The PDK used here is ASAP7 with modified .lib files: the timing, capacitance and power values were changed, while the .lef, .gds and wire RC files are unchanged. All results below are for the modified .lib, and differ from what the original PDK gives.

`src/rtl/piano_voice_sched.sv`:
```
// Two-voice piano scheduler: synchronises and debounces eight active-low keys,
// queues presses and allocates them to two sine voices with retrigger/steal and release tails.
module piano_voice_sched #(
  parameter int unsigned DEBOUNCE    = 240000,
  parameter int unsigned RELEASE_CYC = 1200000
) (
  input  logic        clk,
  input  logic        rst,
  input  logic [7:0]  key_n,
  output logic [31:0] voice0_M,
  output logic [31:0] voice1_M,
  output logic        voice0_en,
  output logic        voice1_en,
  output logic [7:0]  pend
);

  localparam int unsigned DbW  = (DEBOUNCE > 1) ? $clog2(DEBOUNCE) : 1;
  localparam int unsigned RelW = (RELEASE_CYC > 1) ? $clog2(RELEASE_CYC) : 1;
  localparam logic [DbW-1:0]  DbLast  = DbW'(DEBOUNCE - 1);
  localparam logic [RelW-1:0] RelLast = RelW'(RELEASE_CYC - 1);

  typedef enum logic [1:0] {StIdle, StHold, StRelease} voice_st_e;

  logic [7:0]      sync1_q, sync2_q;
  logic [7:0]      acc_q, acc_d;
  logic [DbW-1:0]  db_cnt_q [8];
  logic [DbW-1:0]  db_cnt_d [8];
  logic [7:0]      press_evt, rel_evt;
  logic [7:0]      pend_q, pend_d;
  logic            serve_vld;
  logic [2:0]      serve_key;
  logic [7:0]      serve_mask;

  voice_st_e       st_q [2];
  voice_st_e       st_d [2];
  logic [2:0]      key_q [2];
  logic [2:0]      key_d [2];
  logic [RelW-1:0] rcnt_q [2];
  logic [RelW-1:0] rcnt_d [2];
  logic            oldest_q, oldest_d;
  logic            chosen;
  logic [1:0]      en_d;
  logic [31:0]     m_d [2];

  function automatic logic [31:0] note_m(input logic [2:0] idx);
    logic [31:0] m;
    case (idx)
      3'd0: m = 32'd93664;
      3'd1: m = 32'd105130;
      3'd2: m = 32'd118008;
      3'd3: m = 32'd125024;
      3'd4: m = 32'd140336;
      3'd5: m = 32'd157520;
      3'd6: m = 32'd176809;
      3'd7: m = 32'd187324;
      default: m = 32'd0;
    endcase
    return m;
  endfunction

  // Counter only runs while the synchronised level disagrees with the accepted level.
  always_comb begin
    acc_d     = acc_q;
    press_evt = '0;
    rel_evt   = '0;
    for (int k = 0; k < 8; k++) begin
      db_cnt_d[k] = '0;
      if (sync2_q[k] != acc_q[k]) begin
        if (db_cnt_q[k] == DbLast) begin
          acc_d[k]     = sync2_q[k];
          press_evt[k] = ~sync2_q[k];
          rel_evt[k]   = sync2_q[k];
        end else begin
          db_cnt_d[k] = db_cnt_q[k] + DbW'(1);
        end
      end
    end
  end

  always_comb begin
    serve_vld = 1'b0;
    serve_key = '0;
    for (int k = 7; k >= 0; k--) begin
      if (pend_q[k]) begin
        serve_vld = 1'b1;
        serve_key = 3'(k);
      end
    end
    serve_mask = serve_vld ? (8'b1 << serve_key) : 8'b0;
    pend_d     = (pend_q & ~serve_mask) | press_evt;
  end

  // Allocation priority: retrigger same key, then lowest idle voice, then steal the oldest.
  always_comb begin
    if (st_q[0] != StIdle && key_q[0] == serve_key) begin
      chosen = 1'b0;
    end else if (st_q[1] != StIdle && key_q[1] == serve_key) begin
      chosen = 1'b1;
    end else if (st_q[0] == StIdle) begin
      chosen = 1'b0;
    end else if (st_q[1] == StIdle) begin
      chosen = 1'b1;
    end else begin
      chosen = oldest_q;
    end
    oldest_d = serve_vld ? ~chosen : oldest_q;
  end

  always_comb begin
    for (int v = 0; v < 2; v++) begin
      st_d[v]   = st_q[v];
      key_d[v]  = key_q[v];
      rcnt_d[v] = rcnt_q[v];
      case (st_q[v])
        StHold: begin
          if (rel_evt[key_q[v]]) begin
            st_d[v]   = StRelease;
            rcnt_d[v] = '0;
          end
        end
        StRelease: begin
          if (rcnt_q[v] == RelLast) begin
            st_d[v]   = StIdle;
            rcnt_d[v] = '0;
          end else begin
            rcnt_d[v] = rcnt_q[v] + RelW'(1);
          end
        end
        default: ;
      endcase
      // A served press overrides a same-cycle release of that key.
      if (serve_vld && chosen == 1'(v)) begin
        st_d[v]   = StHold;
        key_d[v]  = serve_key;
        rcnt_d[v] = '0;
      end
      en_d[v] = (st_d[v] != StIdle);
      m_d[v]  = en_d[v] ? note_m(key_d[v]) : 32'd0;
    end
  end

  always_ff @(posedge clk or posedge rst) begin
    if (rst) begin
      sync1_q  <= 8'hff;
      sync2_q  <= 8'hff;
      acc_q    <= 8'hff;
      pend_q   <= '0;
      oldest_q <= 1'b0;
      for (int k = 0; k < 8; k++) begin
        db_cnt_q[k] <= '0;
      end
      for (int v = 0; v < 2; v++) begin
        st_q[v]   <= StIdle;
        key_q[v]  <= '0;
        rcnt_q[v] <= '0;
      end
    end else begin
      sync1_q  <= key_n;
      sync2_q  <= sync1_q;
      acc_q    <= acc_d;
      pend_q   <= pend_d;
      oldest_q <= oldest_d;
      for (int k = 0; k < 8; k++) begin
        db_cnt_q[k] <= db_cnt_d[k];
      end
      for (int v = 0; v < 2; v++) begin
        st_q[v]   <= st_d[v];
        key_q[v]  <= key_d[v];
        rcnt_q[v] <= rcnt_d[v];
      end
    end
  end

  // Outputs are registered from next-state so they land on the same edge as the voice update.
  always_ff @(posedge clk or posedge rst) begin
    if (rst) begin
      voice0_en <= 1'b0;
      voice1_en <= 1'b0;
      voice0_M  <= '0;
      voice1_M  <= '0;
      pend      <= '0;
    end else begin
      voice0_en <= en_d[0];
      voice1_en <= en_d[1];
      voice0_M  <= m_d[0];
      voice1_M  <= m_d[1];
      pend      <= pend_d;
    end
  end

endmodule

```
`config.mk`:
```
export PLATFORM = asap7
export DESIGN_NAME = piano_voice_sched
export DESIGN_NICKNAME = d
export VERILOG_FILES = /design/src/rtl/piano_voice_sched.sv
export SDC_FILE = /design/constraint.sdc
export NUM_CORES = 1
export LEC_CHECK = 0
export BUFFER_PORTS_ARGS = -buffer_cell BUFx3_ASAP7_75t_R
export CAP_MARGIN = 20
export CORE_AREA = 3 3 28 34.4
export CORNER = TC
export CTS_BUF_LIST = BUFx8_ASAP7_75t_R
export DETAILED_ROUTE_END_ITERATION = 16
export DIE_AREA = 0 0 31 37.4
export GPL_ROUTABILITY_DRIVEN = 1
export PLACE_DENSITY_LB_ADDON = 0.2
export SETUP_SLACK_MARGIN = 15.0
export SYNTH_ARGS = -nofsm -noshare
export SYNTH_HDL_FRONTEND = slang
export SYNTH_SLANG_ARGS = --single-unit
export TC_NLDM_LIB_FILES = /design/modified/asap7sc7p5t_AO_RVT_TT_nldm_211120.lib /design/modified/asap7sc7p5t_INVBUF_RVT_TT_nldm_220122.lib /design/modified/asap7sc7p5t_OA_RVT_TT_nldm_211120.lib /design/modified/asap7sc7p5t_SIMPLE_RVT_TT_nldm_211120.lib /design/modified/asap7sc7p5t_SEQ_RVT_TT_nldm_220123.lib
```
`constraint.sdc`:
```
# times in ps, capacitances in fF
create_clock -name clk -period 600 [get_ports clk]
set_clock_uncertainty 5 [all_clocks]
set_input_delay 30 -clock clk [delete_from_list [all_inputs] [get_ports clk]]
set_output_delay 30 -clock clk [all_outputs]
set_load 1 [all_outputs]
```
`asap7_excerpts/config.mk`:
```
# From asap7/config.mk (excerpt)
# A value set with ?= is a default, which the design's own settings replace.
export DONT_USE_CELLS          = *x1p*_ASAP7* *xp*_ASAP7*
export DONT_USE_CELLS          += SDF* ICG*
export PLACE_DENSITY ?= 0.60
export MIN_ROUTING_LAYER       ?= M2
export MIN_CLK_ROUTING_LAYER   ?= M4
export MAX_ROUTING_LAYER       ?= M7
```
`asap7_excerpts/tech.lef`:
```
# From asap7/lef/asap7_tech_1x_201209.lef (excerpt)
LAYER M1
  TYPE ROUTING ;
  DIRECTION VERTICAL ;
  PITCH 0.036 ;
  WIDTH 0.018 ;
END M1
LAYER M2
  TYPE ROUTING ;
  DIRECTION HORIZONTAL ;
  WIDTH 0.018 ;
  PITCH 0.045 0.036 ;
END M2
LAYER M3
  TYPE ROUTING ;
  DIRECTION VERTICAL ;
  PITCH 0.036 ;
  WIDTH 0.018 ;
END M3
LAYER M4
  TYPE ROUTING ;
  DIRECTION HORIZONTAL ;
  PITCH 0.048 ;
  WIDTH 0.024 ;
END M4
LAYER M5
  TYPE ROUTING ;
  DIRECTION VERTICAL ;
  PITCH 0.048 ;
  WIDTH 0.024 ;
END M5
LAYER M6
  TYPE ROUTING ;
  DIRECTION HORIZONTAL ;
  PITCH 0.064 ;
  WIDTH 0.032 ;
END M6
LAYER M7
  TYPE ROUTING ;
  DIRECTION VERTICAL ;
  PITCH 0.064 ;
  WIDTH 0.032 ;
  TYPE ROUTING ;
  DIRECTION VERTICAL ;
END M7
# From asap7/lef/asap7sc7p5t_28_R_1x_220121a.lef (excerpt)
SITE asap7sc7p5t
  CLASS CORE ;
  SIZE 0.054 BY 0.270 ;
END asap7sc7p5t
```
`asap7_excerpts/setRC.tcl`:
```
# From asap7/setRC.tcl (excerpt)
# Resistance in kohm and capacitance in fF, per um of wire. Final timing uses extracted values instead.
set_layer_rc -layer M2 -resistance 4.62311E-02 -capacitance 1.84542E-01
set_layer_rc -layer M3 -resistance 3.63251E-02 -capacitance 1.53955E-01
set_layer_rc -layer M4 -resistance 2.03083E-02 -capacitance 1.89434E-01
set_layer_rc -layer M5 -resistance 1.93005E-02 -capacitance 1.71593E-01
set_layer_rc -layer M6 -resistance 1.18619E-02 -capacitance 1.76146E-01
set_layer_rc -layer M7 -resistance 1.25311E-02 -capacitance 1.47030E-01
set_wire_rc -signal -resistance 3.23151E-02 -capacitance 1.73323E-01
set_wire_rc -clock -resistance 5.13971E-02 -capacitance 1.44549E-01
```
`asap7_excerpts/modified/cells.lib`:
```
/* Modified .lib (not the original ASAP7 values) */
/* An excerpt, not the whole library; the values are the modified ones that the flow read. It holds,
   for a selection of cell families, the type with the most total area after synthesis of the first
   run. Some cells of the worst setup path after layout of the first run are included. Delay tables
   are given for some arcs of that path, cut to the rows and columns near its slews and loads. The
   other tables are samples, cut to their first index points. All files have the units and
   conditions of the first. Other cells, attributes and tables are omitted. */
/* /design/modified/asap7sc7p5t_AO_RVT_TT_nldm_211120.lib (modified) */
library (asap7sc7p5t_AO_RVT_TT_nldm_211120) {
  delay_model : table_lookup;
  capacitive_load_unit (1,ff);
  leakage_power_unit : "1pW";
  time_unit : "1ps";
  voltage_unit : "1V";
  input_threshold_pct_fall : 50;
  input_threshold_pct_rise : 50;
  nom_voltage : 0.7;
  output_threshold_pct_fall : 50;
  output_threshold_pct_rise : 50;
  slew_lower_threshold_pct_fall : 10;
  slew_lower_threshold_pct_rise : 10;
  slew_upper_threshold_pct_fall : 90;
  slew_upper_threshold_pct_rise : 90;
  lu_table_template (delay_template_7x7_x1) {
    variable_1 : input_net_transition;
    variable_2 : total_output_net_capacitance;
  }
  cell (AO21x1_ASAP7_75t_R) {
    area : 0.08748;
    leakage_power () {
      value : 74.0131;
    }
    pin (Y) {
      direction : output;
      function : "(A1 * A2) + (B)";
      timing () {
        related_pin : "A1";
        timing_sense : positive_unate;
        timing_type : combinational;
        cell_rise (delay_template_7x7_x1) {
          index_1 ("5, 10, 20");
          index_2 ("0.72, 1.44");
          values ( \
            "19.5211, 23.3525", \
            "20.8182, 24.6478", \
            "23.2008, 27.0345" \
          );
        }
      }
    }
    pin (A1) {
      direction : input;
      capacitance : 0.622748;
    }
    pin (A2) {
      direction : input;
      capacitance : 0.638422;
    }
    pin (B) {
      direction : input;
      capacitance : 0.639225;
    }
  }
}
/* /design/modified/asap7sc7p5t_INVBUF_RVT_TT_nldm_220122.lib (modified) */
library (asap7sc7p5t_INVBUF_RVT_TT_nldm_211120) {
  lu_table_template (delay_template_7x7_x1) {
    variable_1 : input_net_transition;
    variable_2 : total_output_net_capacitance;
  }
  cell (BUFx2_ASAP7_75t_R) {
    area : 0.0729;
    leakage_power () {
      value : 72.3058;
    }
    pin (Y) {
      direction : output;
      function : "A";
      timing () {
        related_pin : "A";
        timing_sense : positive_unate;
        timing_type : combinational;
        cell_rise (delay_template_7x7_x1) {
          index_1 ("5, 10");
          index_2 ("1.44, 2.88, 5.76");
          values ( \
            "14.7396, 17.6254, 22.8257", \
            "16.2869, 19.112, 24.4076" \
          );
        }
      }
    }
    pin (A) {
      direction : input;
      capacitance : 0.705248;
    }
  }
  cell (INVx1_ASAP7_75t_R) {
    area : 0.04374;
    leakage_power () {
      value : 45.0197;
    }
    pin (Y) {
      direction : output;
      function : "!A";
      timing () {
        related_pin : "A";
        timing_sense : negative_unate;
        timing_type : combinational;
        cell_rise (delay_template_7x7_x1) {
          index_1 ("5, 10");
          index_2 ("0.72, 1.44, 2.88");
          values ( \
            "4.835, 6.88887, 10.9028", \
            "6.08955, 8.13113, 12.119" \
          );
        }
      }
    }
    pin (A) {
      direction : input;
      capacitance : 0.805906;
    }
  }
}
/* /design/modified/asap7sc7p5t_OA_RVT_TT_nldm_211120.lib (modified) */
library (asap7sc7p5t_OA_RVT_TT_nldm_211120) {
  lu_table_template (delay_template_7x7_x1) {
    variable_1 : input_net_transition;
    variable_2 : total_output_net_capacitance;
  }
  cell (OAI21x1_ASAP7_75t_R) {
    area : 0.11664;
    leakage_power () {
      value : 99.4604;
    }
    pin (Y) {
      direction : output;
      function : "(!A1 * !A2) + (!B)";
      timing () {
        related_pin : "A1";
        timing_sense : negative_unate;
        timing_type : combinational;
        cell_rise (delay_template_7x7_x1) {
          index_1 ("5, 10, 20");
          index_2 ("0.72, 1.44, 2.88");
          values ( \
            "7.54207, 9.62242, 13.7512", \
            "8.64948, 10.7507, 14.9055", \
            "10.9465, 13.1568, 17.326" \
          );
        }
      }
    }
    pin (A1) {
      direction : input;
      capacitance : 1.1124;
    }
    pin (A2) {
      direction : input;
      capacitance : 0.952497;
    }
    pin (B) {
      direction : input;
      capacitance : 1.25069;
    }
  }
}
/* /design/modified/asap7sc7p5t_SIMPLE_RVT_TT_nldm_211120.lib (modified) */
library (asap7sc7p5t_SIMPLE_RVT_TT_nldm_211120) {
  lu_table_template (delay_template_7x7_x1) {
    variable_1 : input_net_transition;
    variable_2 : total_output_net_capacitance;
  }
  power_lut_template (power_template_7x7_x1) {
    variable_1 : input_transition_time;
    variable_2 : total_output_net_capacitance;
  }
  cell (AND3x1_ASAP7_75t_R) {
    area : 0.08748;
    leakage_power () {
      value : 88.6688;
    }
    pin (Y) {
      direction : output;
      function : "(A * B * C)";
      internal_power () {
        related_pin : "C";
        rise_power (power_template_7x7_x1) {
          index_1 ("5, 10");
          index_2 ("0.72, 1.44");
          values ( \
            "0.0740353, 0.0772649", \
            "0.0716008, 0.0746823" \
          );
        }
      }
    }
    pin (A) {
      direction : input;
      capacitance : 0.737194;
    }
    pin (B) {
      direction : input;
      capacitance : 0.691269;
    }
    pin (C) {
      direction : input;
      capacitance : 0.690362;
    }
  }
  cell (AND3x2_ASAP7_75t_R) {
    area : 0.10206;
    pin (Y) {
      direction : output;
      function : "(A * B * C)";
      timing () {
        related_pin : "B";
        timing_sense : positive_unate;
        timing_type : combinational;
        cell_fall (delay_template_7x7_x1) {
          index_1 ("10, 20, 40");
          index_2 ("1.44, 2.88");
          values ( \
            "19.7894, 22.759", \
            "23.5519, 26.6103", \
            "29.979, 33.157" \
          );
        }
      }
    }
    pin (A) {
      direction : input;
      capacitance : 0.738073;
    }
    pin (B) {
      direction : input;
      capacitance : 0.688506;
    }
    pin (C) {
      direction : input;
      capacitance : 0.730143;
    }
  }
  cell (NAND2x1_ASAP7_75t_R) {
    area : 0.08748;
    leakage_power () {
      value : 88.4984;
    }
    pin (Y) {
      direction : output;
      function : "(!A) + (!B)";
      timing () {
        related_pin : "A";
        timing_sense : negative_unate;
        timing_type : combinational;
        cell_rise (delay_template_7x7_x1) {
          index_1 ("5, 10");
          index_2 ("0.72, 1.44");
          values ( \
            "9.75447, 12.5408", \
            "11.3669, 14.2448" \
          );
        }
      }
      internal_power () {
        related_pin : "B";
        rise_power (power_template_7x7_x1) {
          index_1 ("5, 10, 20");
          index_2 ("0.72, 1.44, 2.88");
          values ( \
            "0.153177, 0.15927, 0.164205", \
            "0.147151, 0.151925, 0.157447", \
            "0.14119, 0.144822, 0.150324" \
          );
        }
      }
    }
    pin (A) {
      direction : input;
      capacitance : 1.23773;
    }
    pin (B) {
      direction : input;
      capacitance : 1.23791;
    }
  }
  cell (NOR2x1_ASAP7_75t_R) {
    area : 0.08748;
    leakage_power () {
      value : 43.4933;
    }
    pin (Y) {
      direction : output;
      function : "(!A * !B)";
      timing () {
        related_pin : "A";
        timing_sense : negative_unate;
        timing_type : combinational;
        cell_rise (delay_template_7x7_x1) {
          index_1 ("5, 10");
          index_2 ("0.72, 1.44, 2.88");
          values ( \
            "9.59102, 12.4904, 18.2021", \
            "11.1448, 14.0671, 19.8085" \
          );
        }
      }
    }
    pin (A) {
      direction : input;
      capacitance : 1.02139;
    }
    pin (B) {
      direction : input;
      capacitance : 1.03752;
    }
  }
  cell (OR2x6_ASAP7_75t_R) {
    area : 0.17496;
    pin (Y) {
      direction : output;
      function : "(A) + (B)";
      timing () {
        related_pin : "B";
        timing_sense : positive_unate;
        timing_type : combinational;
        cell_fall (delay_template_7x7_x1) {
          index_1 ("20, 40");
          index_2 ("2.88, 5.76");
          values ( \
            "38.9525, 42.6763", \
            "45.4053, 49.1452" \
          );
        }
      }
    }
    pin (A) {
      direction : input;
      capacitance : 1.05743;
    }
    pin (B) {
      direction : input;
      capacitance : 1.04304;
    }
  }
  cell (OR3x1_ASAP7_75t_R) {
    area : 0.08748;
    leakage_power () {
      value : 105.702;
    }
    pin (Y) {
      direction : output;
      function : "(A) + (B) + (C)";
      timing () {
        related_pin : "C";
        timing_sense : positive_unate;
        timing_type : combinational;
        cell_fall (delay_template_7x7_x1) {
          index_1 ("20, 40, 80");
          index_2 ("0.72, 1.44");
          values ( \
            "40.8229, 45.5281", \
            "45.654, 50.4057", \
            "52.5716, 57.5251" \
          );
        }
      }
    }
    pin (A) {
      direction : input;
      capacitance : 0.615169;
    }
    pin (B) {
      direction : input;
      capacitance : 0.575184;
    }
    pin (C) {
      direction : input;
      capacitance : 0.575482;
    }
  }
  cell (OR3x2_ASAP7_75t_R) {
    area : 0.10206;
    pin (Y) {
      direction : output;
      function : "(A) + (B) + (C)";
      timing () {
        related_pin : "C";
        timing_sense : positive_unate;
        timing_type : combinational;
        cell_fall (delay_template_7x7_x1) {
          index_1 ("5, 10, 20, 40, 80");
          index_2 ("1.44, 2.88, 5.76, 11.52");
          values ( \
            "45.9027, 51.3359, 59.9967, 74.4797", \
            "47.391, 52.8225, 61.463, 75.9635", \
            "50.0311, 55.4768, 64.161, 78.6486", \
            "55.1265, 60.5606, 69.2243, 83.6351", \
            "63.0833, 68.6651, 77.6083, 92.3368" \
          );
        }
      }
    }
    pin (A) {
      direction : input;
      capacitance : 0.615118;
    }
    pin (B) {
      direction : input;
      capacitance : 0.573156;
    }
    pin (C) {
      direction : input;
      capacitance : 0.603689;
    }
  }
  cell (OR5x2_ASAP7_75t_R) {
    area : 0.13122;
    pin (Y) {
      direction : output;
      function : "(A) + (B) + (C) + (D) + (E)";
      timing () {
        related_pin : "A";
        timing_sense : positive_unate;
        timing_type : combinational;
        cell_fall (delay_template_7x7_x1) {
          index_1 ("10, 20, 40");
          index_2 ("2.88, 5.76");
          values ( \
            "69.8199, 80.4375", \
            "72.4075, 83.0528", \
            "78.8282, 89.4793" \
          );
        }
      }
    }
    pin (A) {
      direction : input;
      capacitance : 0.537789;
    }
    pin (B) {
      direction : input;
      capacitance : 0.488257;
    }
    pin (C) {
      direction : input;
      capacitance : 0.486339;
    }
    pin (D) {
      direction : input;
      capacitance : 0.487918;
    }
    pin (E) {
      direction : input;
      capacitance : 0.526441;
    }
  }
  cell (TIEHIx1_ASAP7_75t_R) {
    area : 0.04374;
    leakage_power () {
      value : 0.903138;
    }
    pin (H) {
      direction : output;
      function : "1";
    }
  }
  cell (XOR2x2_ASAP7_75t_R) {
    area : 0.16038;
    leakage_power () {
      value : 153.149;
    }
    pin (Y) {
      direction : output;
      function : "(A * !B) + (!A * B)";
      timing () {
        related_pin : "A";
        timing_sense : positive_unate;
        timing_type : combinational;
        when : "!B";
        cell_rise (delay_template_7x7_x1) {
          index_1 ("5, 10");
          index_2 ("1.44, 2.88, 5.76");
          values ( \
            "17.6939, 20.6948, 25.8377", \
            "18.6205, 21.6193, 26.7621" \
          );
        }
      }
    }
    pin (A) {
      direction : input;
      capacitance : 1.23392;
    }
    pin (B) {
      direction : input;
      capacitance : 1.30252;
    }
  }
}
/* /design/modified/asap7sc7p5t_SEQ_RVT_TT_nldm_220123.lib (modified) */
library (asap7sc7p5t_SEQ_RVT_TT_nldm_220123) {
  lu_table_template (delay_template_7x7) {
    variable_1 : input_net_transition;
    variable_2 : total_output_net_capacitance;
  }
  power_lut_template (passive_power_template_7x1) {
    variable_1 : input_transition_time;
  }
  cell (DFFASRHQNx1_ASAP7_75t_R) {
    area : 0.37908;
    leakage_power () {
      value : 207.76;
    }
    pin (QN) {
      direction : output;
      function : "IQN";
      timing () {
        related_pin : "CLK";
        timing_sense : non_unate;
        timing_type : rising_edge;
        cell_fall (delay_template_7x7) {
          index_1 ("5, 10, 20");
          index_2 ("1.44, 2.88, 5.76");
          values ( \
            "41.2744, 47.7234, 57.2582", \
            "42.4991, 48.9512, 58.4859", \
            "44.884, 51.3374, 60.8738" \
          );
        }
      }
    }
    pin (CLK) {
      direction : input;
      capacitance : 0.430496;
      internal_power () {
        when : "(!D * !RESETN * !SETN * !QN)";
        rise_power (passive_power_template_7x1) {
          index_1 ("5, 10, 20");
          values ( \
            "0.261674, 0.258826, 0.254043" \
          );
        }
      }
    }
    pin (D) {
      direction : input;
      capacitance : 0.522361;
    }
    pin (RESETN) {
      direction : input;
      capacitance : 0.688005;
    }
    pin (SETN) {
      direction : input;
      capacitance : 1.00389;
    }
    ff (IQN,IQNN) {
      clear : "!SETN";
      clocked_on : "CLK";
      next_state : "!D";
      preset : "!RESETN";
    }
  }
}
```
The following results are with the modified .lib, not the original.
Word level (Yosys, flattened, before mapping)

Memory sizes are Yosys's and may differ from the RTL's.
Index checks and enable logic that the tools add are counted.

Logic and storage cells: 198
Bits in registers: 295
Memory bits (read-only): 288
Output and inout port bits: 74
Memories kept: 2
Input bits: 10

Memories:

| name             | words | width | read ports | clocked after memory_dff | wr ports | RTL line | RTL |
|---|---|---|---|---|---|---|---|
| (name not given) | 8     | 18    | 1          | 0                        | 0        | 47       | `case (idx)` |
| (name not given) | 8     | 18    | 1          | 0                        | 0        | 47       |  |

Equality and inequality tests: 26
Shift-type cells: 1
Mux-type cells: 93
$lt $le $gt $ge: 2
Bitwise gates (word level): 12
Reduce and logical (&&, ||, !) cells: 22
Add/subtract/negate cells: 10

Operators by type and width:

| operator                                                                     | count |
|---|---|
| 18-bit two-way mux                                                           | 16 |
| 18-bit by 1-bit adder with 18-bit output, second input constant              | 8 |
| 18-bit == test, second input constant                                        | 8 |
| 21-bit two-way mux                                                           | 6 |
| 21-bit one-hot mux with 2 select lines                                       | 2 |
| 32-bit two-way mux                                                           | 2 |
| 1-bit two-way mux                                                            | 46 |
| 21-bit by 1-bit adder with 21-bit output, second input constant              | 2 |
| 21-bit == test, second input constant                                        | 2 |
| 3-bit two-way mux                                                            | 10 |
| 2-bit AND reduction                                                          | 10 |
| 2-bit two-way mux                                                            | 6 |
| 1-bit NOT                                                                    | 9 |
| 8-bit AND                                                                    | 1 |
| 3-bit by 4-bit less-than comparator with 1-bit output, second input constant | 2 |
| 8-bit two-way mux                                                            | 1 |
| 1-bit != test                                                                | 8 |
| 8-bit NOT                                                                    | 1 |
| 8-bit OR                                                                     | 1 |
| 2-bit one-hot mux with 2 select lines                                        | 2 |
| 2-bit nonzero test                                                           | 4 |
| 1-bit by 3-bit left shift with 8-bit output, first input constant            | 1 |
| 1-bit binary-select mux with 3-bit select                                    | 2 |
| 3-bit == test                                                                | 2 |
| 6 further kinds                                                              | 14 |

Longest topological paths before layout

Gate-level depths: netlist of the first run.

Depth in word-level cells: 17
Mapped depth: 13
Mapped depth without buffers: 10

Worst setup path before layout of the first run

No wires, ideal clock.

Path type: reg2reg
Start: register db_cnt_q[55] in the netlist's numbering
End: register db_cnt_q[71] in the netlist's numbering
Cell stages (with the launch flop): 11
Data arrival time: 523.3 ps
Path buffers: 1
Required time: 581.6 ps
Slack: 58.3 ps
Setup time: 13.4 ps
Cell sequence: DFFASRHQNx1 OR5x1 OR3x1 BUFx2 OR4x1 OR2x2 OR4x1 OR3x1 OR2x2 XOR2x2 AND2x2

RTL lines:

| element                           | RTL line | RTL |
|---|---|---|
| from (decl)                       | 26       | `logic [DbW-1:0] db_cnt_q [8];` |
| from (signal, indexed assignment) | 164      | `db_cnt_q[k] <= db_cnt_d[k];` |

The excerpt's cells in the synthesized netlist of the first run

Cells by type:

| cell             | count | total area (um^2) |
|---|---|---|
| DFFASRHQNx1      | 267   | 101.214 |
| AND3x1           | 175   | 15.309 |
| NAND2x1          | 124   | 10.848 |
| OR3x1            | 78    | 6.823 |
| OAI21x1          | 55    | 6.415 |
| INVx1            | 140   | 6.124 |
| XOR2x2           | 27    | 4.330 |
| BUFx2            | 54    | 3.937 |
| AO21x1           | 24    | 2.100 |
| NOR2x1           | 20    | 1.750 |
| OR3x2            | 11    | 1.123 |
| AND3x2           | 4     | 0.408 |
| OR2x6            | 2     | 0.350 |
| OR5x2            | 2     | 0.262 |
| TIEHIx1          | 1     | 0.044 |
| other types (25) | 302   | 31.872 |
| all cells        | 1286  | 192.908 |

Slew, load and delay along the final worst setup path of the first run

Extracted parasitics: loads include the wires, and delays are computed at the effective capacitance, not at the whole load.

Path type: reg2reg
Clock arrival at the launching flip-flop: 76.0 ps

Arcs:

| cell        | timing arc | edges      | wire delay to the input (ps) | slew at the input (ps) | fanout | output load (fF) | cell delay (ps) |
|---|---|---|---|---|---|---|---|
| DFFASRHQNx1 | CLK->QN    | rise->fall | 0.0                          | 14.2                   | 5      | 4.59             | 55.4 |
| OR5x2       | A->Y       | fall->fall | 0.3                          | 36.8                   | 5      | 4.79             | 84.7 |
| OR3x2       | C->Y       | fall->fall | 0.2                          | 44.3                   | 3      | 3.20             | 62.3 |
| OR2x6       | B->Y       | fall->fall | 0.2                          | 27.6                   | 4      | 3.32             | 41.9 |
| OR3x2       | C->Y       | fall->fall | 0.3                          | 15.7                   | 4      | 3.50             | 56.0 |
| OR3x2       | C->Y       | fall->fall | 0.4                          | 29.1                   | 4      | 3.31             | 59.0 |
| OR3x2       | C->Y       | fall->fall | 0.1                          | 28.0                   | 4      | 3.30             | 58.6 |
| OR3x2       | C->Y       | fall->fall | 0.3                          | 28.0                   | 4      | 3.74             | 60.0 |
| OR3x1       | C->Y       | fall->fall | 0.2                          | 30.2                   | 1      | 0.80             | 43.8 |
| AND3x2      | B->Y       | fall->fall | 0.1                          | 16.7                   | 1      | 0.75             | 20.9 |

Data arrival time: 621.0 ps
Required time: 666.1 ps
Slack: 45.1 ps

The following results are with the modified .lib, not the original.
==> results of run 1 <==
report_power, final:
| part | switching (mW) | internal [mW] | total, mW |
|---|---|---|---|
| clock | 0.187 | 0.146 | 0.333 |
| sequential | 0.00707 | 0.298 | 0.305 |
| combinational | 0.0334 | 0.0118 | 0.0452 |
critical path, cell delays in order (launching register included):
cell and delay (ps):
DFFASRHQNx1 55, OR5x2 85, OR3x2 62, OR2x6 42, OR3x2 56, OR3x2 59, OR3x2 59, OR3x2 60
OR3x1 44, AND3x2 21
sequential cells by signal, summed over array words and instances, names as in the netlist:
| signal | flops |
|---|---|
| pend | 8 |
| key_q | 6 |
| acc_q | 8 |
| voice0_M | 18 |
| rcnt_q | 42 |
| voice0_en | 1 |
| voice1_M | 18 |
| voice1_en | 1 |
| sync1_q | 8 |
| sync2_q | 8 |
| db_cnt_q | 144 |
| oldest_q | 1 |
| st_q | 4 |
per-layer routing:
layer | track usage | up-vias | routed length [um]
M1 | - | 4762 | -
M2 | 0.0878 | 7269 | 1570
M3 | 0.0838 | 393 | 1980
M4 | 0.0102 | 83 | 246
M5 | 0.00886 | 0 | 104
M6 | 0 | 0 | 0
M7 | 0 | - | 0
cell usage in the layout (no fill, tap or decap), drive strengths merged, types with 7 or more instances in the layout:
cell type	count
DFFASRHQN	267
TIEHI	267
AND3	179
INV	157
BUF	129
NAND2	124
OR3	89
OR2	74
OAI21	55
AND2	54
OA21	32
AND4	29
TIELO	28
XOR2	27
AO21	24
OR4	23
OA211	22
NOR2	20
OR5	17
XNOR2	13
AOI21	9
AO32	8
NOR3	7
layout make-up:
type	instances	area (um^2)
clock inverters	17	0.904
inverters	140	6.18
fillers	3589	551
flip-flops and latches	267	101
multi-input cells	821	81.4
well taps	230	6.71
repair buffers	98	8.54
tie cells	295	12.9
clock buffers	31	5.42
repair_timing:
item,in CTS,in global routing
endpoints found under the setup margin,0,0
endpoints found under the hold margin,74,0
hold buffers,34,0
per-stage QoR:
step            util  total power, mW  cell area, um^2  std cells  setup slack, ps
4_1_cts        0.288            0.696              223       1898             43.4
2_1_floorplan      -            0.349              206       1579             58.3
3_3_place_gp   0.276            0.353              214       1816             50.5
6_report       0.288            0.683              223       1899             45.1
3_5_place_dp   0.276            0.353              214       1816             45.4
5_1_grt        0.288            0.718              223       1899             31.3
cells by family (layout without fill, tap and decap cells):
kind of cell,count (synthesis),count (layout),synth area share
compound gates,163,163,0.0961
other cells,2,295,0.000453
xor+xnor,40,40,0.0333
simple gates,618,618,0.292
flops,267,267,0.525
buf+inv,196,286,0.0531
synth_stat cells (7+ instances only):
master	count
BUFx2	54
NOR3x1	7
INVx1	140
AND4x1	29
OAI21x1	55
NAND2x1	124
OA21x2	32
AND2x2	54
XOR2x2	27
OR4x1	23
OR5x1	15
NOR2x1	20
OR3x1	78
AOI21x1	9
AND3x1	175
OA211x2	22
OR2x2	70
OR3x2	11
XNOR2x2	13
AO32x1	8
DFFASRHQNx1	267
AO21x1	24
path summary, 6_finish.rpt:
check / end / slack [ps] / from / depth (start not counted)
setup / recovery: db_cnt_q[17]$_DFF_PP0_ / 45 / db_cnt_q[0]$_DFF_PP0_ / 9
hold / removal: db_cnt_q[32]$_DFF_PP0_ / 3 / rst / 4
setup reg to reg: db_cnt_q[17]$_DFF_PP0_ / 45 / db_cnt_q[0]$_DFF_PP0_ / 9
hold reg to reg: sync2_q[4]$_DFF_PP1_ / 28 / sync1_q[4]$_DFF_PP1_ / 1
max in group asynchronous: sync2_q[1]$_DFF_PP1_ / 423 / rst / 6
min in group clk: sync1_q[3]$_DFF_PP1_ / 8 / key_n[3] / 5
==> reports/qor.csv, run 1 <==
stage,metric,value,unit
clock_tree,cts_setup_buffers,0,
floorplanning,die_w,31,um
logic_synthesis,synth_top_cell_by_area,DFFASRHQNx1,
logic_synthesis,syn_area,193,um^2
grt,grt-ovfl-total,0,
floorplanning,core-area,775,um^2
sta,whs,2.94,ps
routing,wl_per_cell,2.05,um
sta,fin_crit,555,ps
sta,final_max_slew_viol_count,0,
routing,firstDrtPassIters,4,
routing,dr_total_vias,12507,
clock_tree,cts_tree,built,
placed_design,port_buffers,55,
logic_synthesis,synthCells,1286,
grt,track_usage,0.0394,
grt,grt_start_max_net_pins,136,
routing,initialDrtViolationCount,226,
run,drv_cap,0,
logic_synthesis,ys_types,40,
sta,relSlewSlack,0.504,
final_layout,syn2layout_area_growth,15.7,%
setup_path,start_kind,flip-flop,
clock_tree,clk_latency,77,ps
sta,min_period_over_period,0.925,
floorplanning,dieArea,0.00116,mm^2
setup_path,endpoint_kind,flip-flop,
power,irDropWorstVdd,0.00114,V
power,leakage,123,nW
placed_design,gp_congestion,0.526,
logic_synthesis,synth_top_cell_area_share,0.525,
hold_path,hold_path_class,in2async,
routing,route.detailed.drc,0,
floorplanning,rows,115,
routing,wl,3.90,mm
setup_path,cp_data_arrival_time,621,ps
logic_synthesis,synth-seq-cells,267,
sta,rsz0062_at_grt,false,
sta,hold_viol,0,
setup_path,cp_max_fo,5,
sta,worst_pin_slew,159,ps
logic_synthesis,yosys_warnings,1,
clock_tree,htreeDepth,1,
setup_path,required,666,ps
grt,grt_pass1_wl,6.11,mm
clock_tree,cts_max_path_buffers,3,
clock_tree,clkTransAtPathRegs,15,ps
placed_design,dpl.hpwl,2.79,mm
logic_synthesis,async_reset_ff_frac,1.00,
run_status,status,"finished, final reports clean",
grt,grt_pass1_vias,11609,
logic_synthesis,synth.avg_cell_area,0.150,um^2
clock_tree,cts_inserted_buffers,27,
final_layout,antenna_cells,0,
clock_tree,cts.repair.resized,0,
final_layout,drive_gt1_frac,0.226,
final_layout,nets,1660,
power,powerDensity,3060,mW/mm^2
floorplanning,start_util,0.249,
sta,fin_setup_tns,0,ps
clock_tree,cts_sinks,267,
clock_tree,clockRootBuffer,BUFx8,
floorplanning,die_h,37.4,um
routing,viasPerCell,6.59,
logic_synthesis,synthFlopType,DFFASRHQNx1,
setup_path,critPathKind,reg2reg,
sta,setup_viol,0,
logic_synthesis,yosysSeqAreaShare,0.525,
logic_synthesis,synthTopCellsByArea,"DFFASRHQNx1 52%, AND3x1 7.9%, NAND2x1 5.6%, OR3x1 3.5%, OAI21x1 3.3%",
sta,timing.fmax,1800,MHz
floorplanning,io_pins,84,
routing,ant_nets,0,
(Power assumes the default switching activity.)
==> inputs of run 2 (changes only) <==
- CORE_AREA: 3 3 28 34.4 -> 1 1 19.7 24.5
- CTS_CLUSTER_SIZE: unset -> 25
- DIE_AREA: 0 0 31 37.4 -> 0 0 20.7 25.5
The following results are with the modified .lib, not the original.
==> run 2 against run 1 <==
  * The run now ends with max-slew violations unresolved
  * Via count is 0.85% lower
  * Non-clock buffer count is 1 lower
  * Register-to-register slack worse by 4 ps
  * Flip-flop and latch count stayed put
  * Core utilization is 22 points higher
  * Routed wire length is 14% lower
  * First-iteration DRC count is 1.3% higher
  * Final cell count is 3.3% lower
  * Sequential share of layout area is 0.51 points higher
  * Critical path type unchanged
  * Largest cell class unchanged
==> reports/qor.csv, run 2 (synthesized netlist as in run 1, its figures left out) <==
stage,metric,value,unit,change
routing,route.detailed.drc,0,,unchanged
clock_tree,clk_latency,75,ps,was 77 ps
setup_path,path_cells,"OR5x1, OR3x1, BUFx3, OR5x1, AND4x1, OR5x1, AND2x2, OR3x1, AND3x1",,"was OR5x2, OR3x2, OR2x6, OR3x2, OR3x2, OR3x2, OR3x2, OR3x1, AND3x2"
clock_tree,cts_setup_buffers,0,,unchanged
final_layout,fin_cells,1836,,was 1899
final_layout,final_cell_mix,"267 x DFFASRHQNx1, 267 x TIEHIx1, 175 x AND3x1, 149 x INVx1, 124 x NAND2x1",,"was 267 x DFFASRHQNx1, 267 x TIEHIx1, 175 x AND3x1, 152 x INVx1, 124 x NAND2x1"
setup_path,cp_max_fo,19,,was 5
grt,grt_pass1_vias,11463,,was 11609
routing,initialDrtViolationCount,229,,was 226
setup_path,path_buf_inv,1,,was 0
power,powerDensity,3030,mW/mm^2,was 3060 mW/mm^2
setup_path,critPathKind,reg2reg,,unchanged
clock_tree,cts_tree,built,,unchanged
grt,grt_pass1_wl,5.51,mm,was 6.11 mm
routing,wl_per_cell,1.82,um,was 2.05 um
setup_path,cp_top_family,simple AND/OR/NAND/NOR gates,,unchanged
setup_path,slowest_delay,94,ps,was 85 ps
setup_path,cp_common_cell,OR5x1,,was OR3x2
sta,relSlewSlack,-0.150,,was 0.504
placed_design,dpl.hpwl,2.36,mm,was 2.79 mm
sta,min_period_over_period,0.931,,was 0.925
final_layout,antenna_cells,0,,unchanged
sta,worst_pin_slew,368,ps,was 159 ps
final_layout,regMostFlops,db_cnt_q,,unchanged
sta,setup_viol,0,,unchanged
floorplanning,start_util,0.446,,was 0.249
floorplanning,die_h,25.5,um,was 37.4 um
sta,rsz0062_at_grt,false,,unchanged
sta,fin_crit,559,ps,was 555 ps
power,seqPwrFrac,0.456,,was 0.446
clock_tree,cts_inserted_buffers,25,,was 27
setup_path,endpoint_kind,flip-flop,,unchanged
setup_path,cp.depth,9,,unchanged
sta,fin_setup_tns,0,ps,unchanged
floorplanning,dieArea,528,um^2,was 0.00116 mm^2
routing,dr_total_vias,12401,,was 12507
clock_tree,clkTransAtPathRegs,16,ps,was 15 ps
power,irDropWorstVdd,0.00194,V,was 0.00114 V
clock_tree,htreeDepth,1,,unchanged
grt,track_usage,0.0768,,was 0.0394
clock_tree,cts.repair.resized,0,,unchanged
sta,final_max_slew_viol_count,66,,was 0
run,drv_cap,0,,unchanged
routing,viasPerCell,6.75,,was 6.59
clock_tree,clockRootBuffer,BUFx8,,unchanged
power,p_int,0.453,mW,was 0.456 mW
setup_path,cp_data_arrival_time,620,ps,was 621 ps
placed_design,placedCellCount,1757,,was 1816
routing,wl,3.34,mm,was 3.90 mm
final_layout,reg.largest.list,"db_cnt_q: 144 flops, rcnt_q: 42 flops",,unchanged
clock_tree,cts_max_path_buffers,3,,unchanged
floorplanning,die_w,20.7,um,was 31 um
clock_tree,postCtsHoldBufs,33,,was 34
power,switching_share,0.322,,was 0.332
setup_path,slowest_stage,OR5x1,,was OR5x2
final_layout,drive_gt1_frac,0.225,,was 0.226
setup_path,r2r_cells,9,,unchanged
routing,ant_nets,0,,unchanged
power,leakage,123,nW,about the same
final_layout,largest_reg_flops,144,,unchanged
hold_path,hold_path_class,in2async,,unchanged
final_layout,nets,1657,,was 1660
floorplanning,rows,86,,was 115
floorplanning,core-area,433,um^2,was 775 um^2
grt,grt_start_max_net_pins,129,,was 136
sta,hold_viol,0,,unchanged
run_status,status,finished with violations,,"was finished, final reports clean"
power,power_frac_comb,0.066,,about the same
floorplanning,io_pins,84,,unchanged
placed_design,gp_congestion,0.556,,was 0.526
final_layout,finish.utilization,0.510,,was 0.288
power,pwr-share-clk,0.478,,was 0.487
setup_path,start_kind,flip-flop,,unchanged
placed_design,port_buffers,55,,unchanged
run_status,violations,max-slew violations,,
setup_path,required,662,ps,was 666 ps
grt,grt-ovfl-total,0,,unchanged
sta,timing.fmax,1790,MHz,was 1800 MHz
power,netSwitchingPower,0.215,mW,was 0.227 mW
routing,firstDrtPassIters,4,,unchanged
final_layout,syn2layout_area_growth,14.4,%,was 15.7%
final_layout,fillerInstances,2291,,was 3589
clock_tree,cts_sinks,267,,unchanged
-- run 2: final cells by class --
class                   count  area (um^2)  area share
clock buffers              31         5.42      0.0246
clock inverters            13        0.627     0.00284
repair buffers             97         8.03      0.0364
multi-input cells         821         81.4       0.369
tie cells                 295         12.9      0.0584
well taps                 172         5.02      0.0227
flip-flops and latches    267          101       0.458
inverters                 140         6.18      0.0280
-- run 2: worst min-delay path, stage by stage --
cell	delay [ps]
BUFx2	13
BUFx2	15
BUFx2	15
BUFx3	16
INVx5	20
-- run 2: worst paths after layout --
path	slack, ps	startpoint	to
worst min-delay path	8	rst	db_cnt_q[70]$_DFF_PP0_
min in group clk	11	key_n[5]	sync1_q[5]$_DFF_PP1_
max in group asynchronous	412	rst	acc_q[3]$_DFFE_PP1P_
worst min register to register	27	sync1_q[1]$_DFF_PP1_	sync2_q[1]$_DFF_PP1_
worst max register to register	41	db_cnt_q[109]$_DFF_PP0_	rcnt_q[20]$_DFFE_PP0P_
worst max-delay path	41	db_cnt_q[109]$_DFF_PP0_	rcnt_q[20]$_DFFE_PP0P_
-- run 2: metal layers --
| metal | up-vias | GRT usage | wire (um) |
|---|---|---|---|
| M1 | 4754 | - | - |
| M2 | 7098 | 0.175 | 1270 |
| M3 | 482 | 0.166 | 1750 |
| M4 | 67 | 0.0179 | 249 |
| M5 | 0 | 0.0156 | 74 |
| M6 | 0 | 0 | 0 |
| M7 | - | 0 | 0 |
-- run 2: per-stage QoR --
stage | worst slack [ps] | cell area, um^2 | power, mW | hold WS, ps
2_1_floorplan | 58.3 | 206 | 0.349 | 17.6
3_3_place_gp | 53.2 | 212 | 0.352 | 27.9
3_5_place_dp | 47.2 | 212 | 0.352 | 28.1
4_1_cts | 44.6 | 221 | 0.677 | 1.43
5_1_grt | 26.3 | 221 | 0.698 | 5.57
6_report | 41.1 | 221 | 0.669 | 7.69
-- run 2: power by group through the flow --
stage | sequential (mW) | clock (mW) | combinational, mW
2_1_floorplan | 0.311 | 0 | 0.0380
3_3_place_gp | 0.312 | 0 | 0.0399
3_5_place_dp | 0.312 | 0 | 0.0400
4_1_cts | 0.305 | 0.329 | 0.0434
5_1_grt | 0.305 | 0.345 | 0.0479
6_report | 0.305 | 0.320 | 0.0441
==> inputs of run 3 (changes only) <==
- BUFFER_PORTS_ARGS: -buffer_cell BUFx3_ASAP7_75t_R -> unset
- DONT_BUFFER_PORTS: unset -> 1
The following results are with the modified .lib, not the original.
==> run 3 against run 2 <==
  * The flow now finishes without violations
  * Register-to-register slack lost 10 ps
  * Sequential share of layout area grew 0.82 points
  * Cell area shrank 1.8%
  * Hold slack gained 6.1 ps
  * Largest cell class unchanged
==> reports/qor.csv, run 3 (synthesized netlist as in run 1, its figures left out) <==
stage,metric,value,unit,change
final_layout,fillerInstances,2261,,was 2291
power,irDropWorstVdd,0.00133,V,was 0.00194 V
clock_tree,clkTransAtPathRegs,15,ps,was 16 ps
sta,fin_ws,30.9,ps,was 41.1 ps
sta,whs,13.8,ps,was 7.69 ps
sta,rsz0062_at_grt,false,,unchanged
final_layout,antenna_cells,0,,unchanged
final_layout,finish.utilization,0.501,,was 0.510
floorplanning,core-area,433,um^2,unchanged
floorplanning,die_h,25.5,um,unchanged
floorplanning,start_util,0.446,,unchanged
grt,grt_pass1_vias,11448,,was 11463
setup_path,required,664,ps,was 662 ps
clock_tree,cts_tree,built,,unchanged
setup_path,path_cells,"OR5x1, OR3x2, OR2x2, OR3x1, OR3x1, OR3x1, OR3x1, OR3x1, AND3x2",,"was OR5x1, OR3x1, BUFx3, OR5x1, AND4x1, OR5x1, AND2x2, OR3x1, AND3x1"
placed_design,port_buffers,0,,was 55
sta,relSlewSlack,0.0520,,was -0.150
final_layout,drive_gt1_frac,0.205,,was 0.225
setup_path,cp_common_cell,OR3x1,,was OR5x1
floorplanning,rows,86,,unchanged
final_layout,largest_reg_flops,144,,unchanged
floorplanning,io_pins,84,,unchanged
routing,viasPerCell,6.83,,was 6.75
clock_tree,cts_setup_buffers,0,,unchanged
power,power,0.671,mW,was 0.669 mW
final_layout,reg.largest.list,"db_cnt_q: 144 flops, rcnt_q: 42 flops",,unchanged
grt,grt_pass1_wl,5.47,mm,was 5.51 mm
floorplanning,dieArea,528,um^2,unchanged
sta,worst_pin_slew,303,ps,was 368 ps
final_layout,seq_area,101,um^2,unchanged
setup_path,slowest_stage,OR5x1,,unchanged
setup_path,endpoint_kind,flip-flop,,unchanged
run,drv_cap,0,,unchanged
sta,fin_crit,569,ps,was 559 ps
final_layout,nets,1612,,was 1657
clock_tree,cts_max_path_buffers,3,,unchanged
grt,grt_start_max_net_pins,121,,was 129
routing,dr_total_vias,12226,,was 12401
placed_design,dpl.hpwl,2.37,mm,was 2.36 mm
hold_path,hold_path_class,in2reg,,was in2async
grt,track_usage,0.0765,,was 0.0768
hold_path,min_path_cells,5,,
final_layout,regMostFlops,db_cnt_q,,unchanged
setup_path,r2r_end,db_cnt_q[125]$_DFF_PP0_,,was rcnt_q[20]$_DFFE_PP0P_
setup_path,r2r_cells,9,,unchanged
sta,timing.fmax,1760,MHz,was 1790 MHz
grt,grt-ovfl-total,0,,unchanged
sta,min_period_over_period,0.948,,was 0.931
clock_tree,htreeDepth,1,,unchanged
power,powerDensity,3090,mW/mm^2,was 3030 mW/mm^2
clock_tree,cts_sinks,267,,unchanged
setup_path,r2r_start,db_cnt_q[109]$_DFF_PP0_,,unchanged
floorplanning,die_w,20.7,um,unchanged
sta,hold_viol,0,,unchanged
setup_path,critPathKind,reg2reg,,unchanged
setup_path,cp_data_arrival_time,633,ps,was 620 ps
sta,fin_setup_tns,0,ps,unchanged
routing,ant_nets,0,,unchanged
final_layout,final_cell_mix,"267 x DFFASRHQNx1, 267 x TIEHIx1, 175 x AND3x1, 148 x INVx1, 124 x NAND2x1",,"was 267 x DFFASRHQNx1, 267 x TIEHIx1, 175 x AND3x1, 149 x INVx1, 124 x NAND2x1"
sta,final_max_slew_viol_count,0,,was 66
hold_path,min_to,sync1_q[2]$_DFF_PP1_,,
routing,route.detailed.drc,0,,unchanged
setup_path,rrSetupSlack,31,ps,was 41 ps
setup_path,cp_max_fo,8,,was 19
hold_path,worstHoldStart,key_n[2],,
routing,firstDrtPassIters,4,,unchanged
power,leakage,118,nW,was 123 nW
routing,initialDrtViolationCount,347,,was 229
run_status,status,"finished, final reports clean",,was finished with violations
setup_path,start_kind,flip-flop,,unchanged
clock_tree,cts_inserted_buffers,25,,unchanged
final_layout,syn2layout_area_growth,12.4,%,was 14.4%
setup_path,slowest_delay,80,ps,was 94 ps
clock_tree,clk_latency,74,ps,was 75 ps
final_layout,multi_input_area,81.4,um^2,about the same
routing,wl_per_cell,1.87,um,was 1.82 um
placed_design,gp_congestion,0.546,,was 0.556
clock_tree,clockRootBuffer,BUFx8,,unchanged
placed_design,dpl_worst_slack,25.6,ps,was 47.2 ps
sta,setup_viol,0,,unchanged
routing,wl,3.34,mm,about the same
-- run 3: worst max-delay path: cells and delay by family, from the launching register on --
kind / cells / cell delay (ps)
simple gates: 9 / 504
flops: 1 / 53
-- run 3: cell type report --
class,count,share of cell area
flip-flops and latches,267,0.467
repair buffers,52,0.0190
multi-input cells,821,0.375
clock inverters,12,0.00303
inverters,140,0.0285
well taps,172,0.0231
tie cells,295,0.0595
clock buffers,31,0.0250
-- run 3: how the worst max path moves through the flow --
stage	from	endpoint	slack, ps
after detailed placement	db_cnt_q[108]$_DFF_PP0_	db_cnt_q[125]$_DFF_PP0_	26
after floorplan	db_cnt_q[55]$_DFF_PP0_	db_cnt_q[71]$_DFF_PP0_	58
after global placement	db_cnt_q[108]$_DFF_PP0_	db_cnt_q[125]$_DFF_PP0_	29
after CTS	db_cnt_q[108]$_DFF_PP0_	db_cnt_q[125]$_DFF_PP0_	23
final	db_cnt_q[109]$_DFF_PP0_	db_cnt_q[125]$_DFF_PP0_	31
after global routing	db_cnt_q[109]$_DFF_PP0_	db_cnt_q[125]$_DFF_PP0_	19
-- run 3: layer usage --
layer,up-vias,wire (um),global-route usage
M1,4663,-,-
M5,0,86,0.0171
M2,6963,1260,0.172
M6,0,0,0
M7,-,0,0
M4,66,272,0.0196
M3,534,1730,0.165
-- run 3: where the power goes --
group          total [mW]  leakage (nW)  internal, mW  switching (mW)
logic              0.0440          85.8        0.0111          0.0328
registers           0.305          27.6         0.298         0.00710
clock network       0.322          4.40         0.145           0.177
total               0.671           118         0.454           0.217
-- run 3: stage by stage --
step,cell area (um^2),std cells
after floorplan,206,1579
after global routing,217,1790
final,217,1790
after global placement,207,1702
after CTS,217,1790
after detailed placement,207,1702
-- run 3: timing repair --
action,in CTS,in global routing
endpoints found under the setup margin,0,2
hold buffers,45,0
endpoints found under the hold margin,108,0
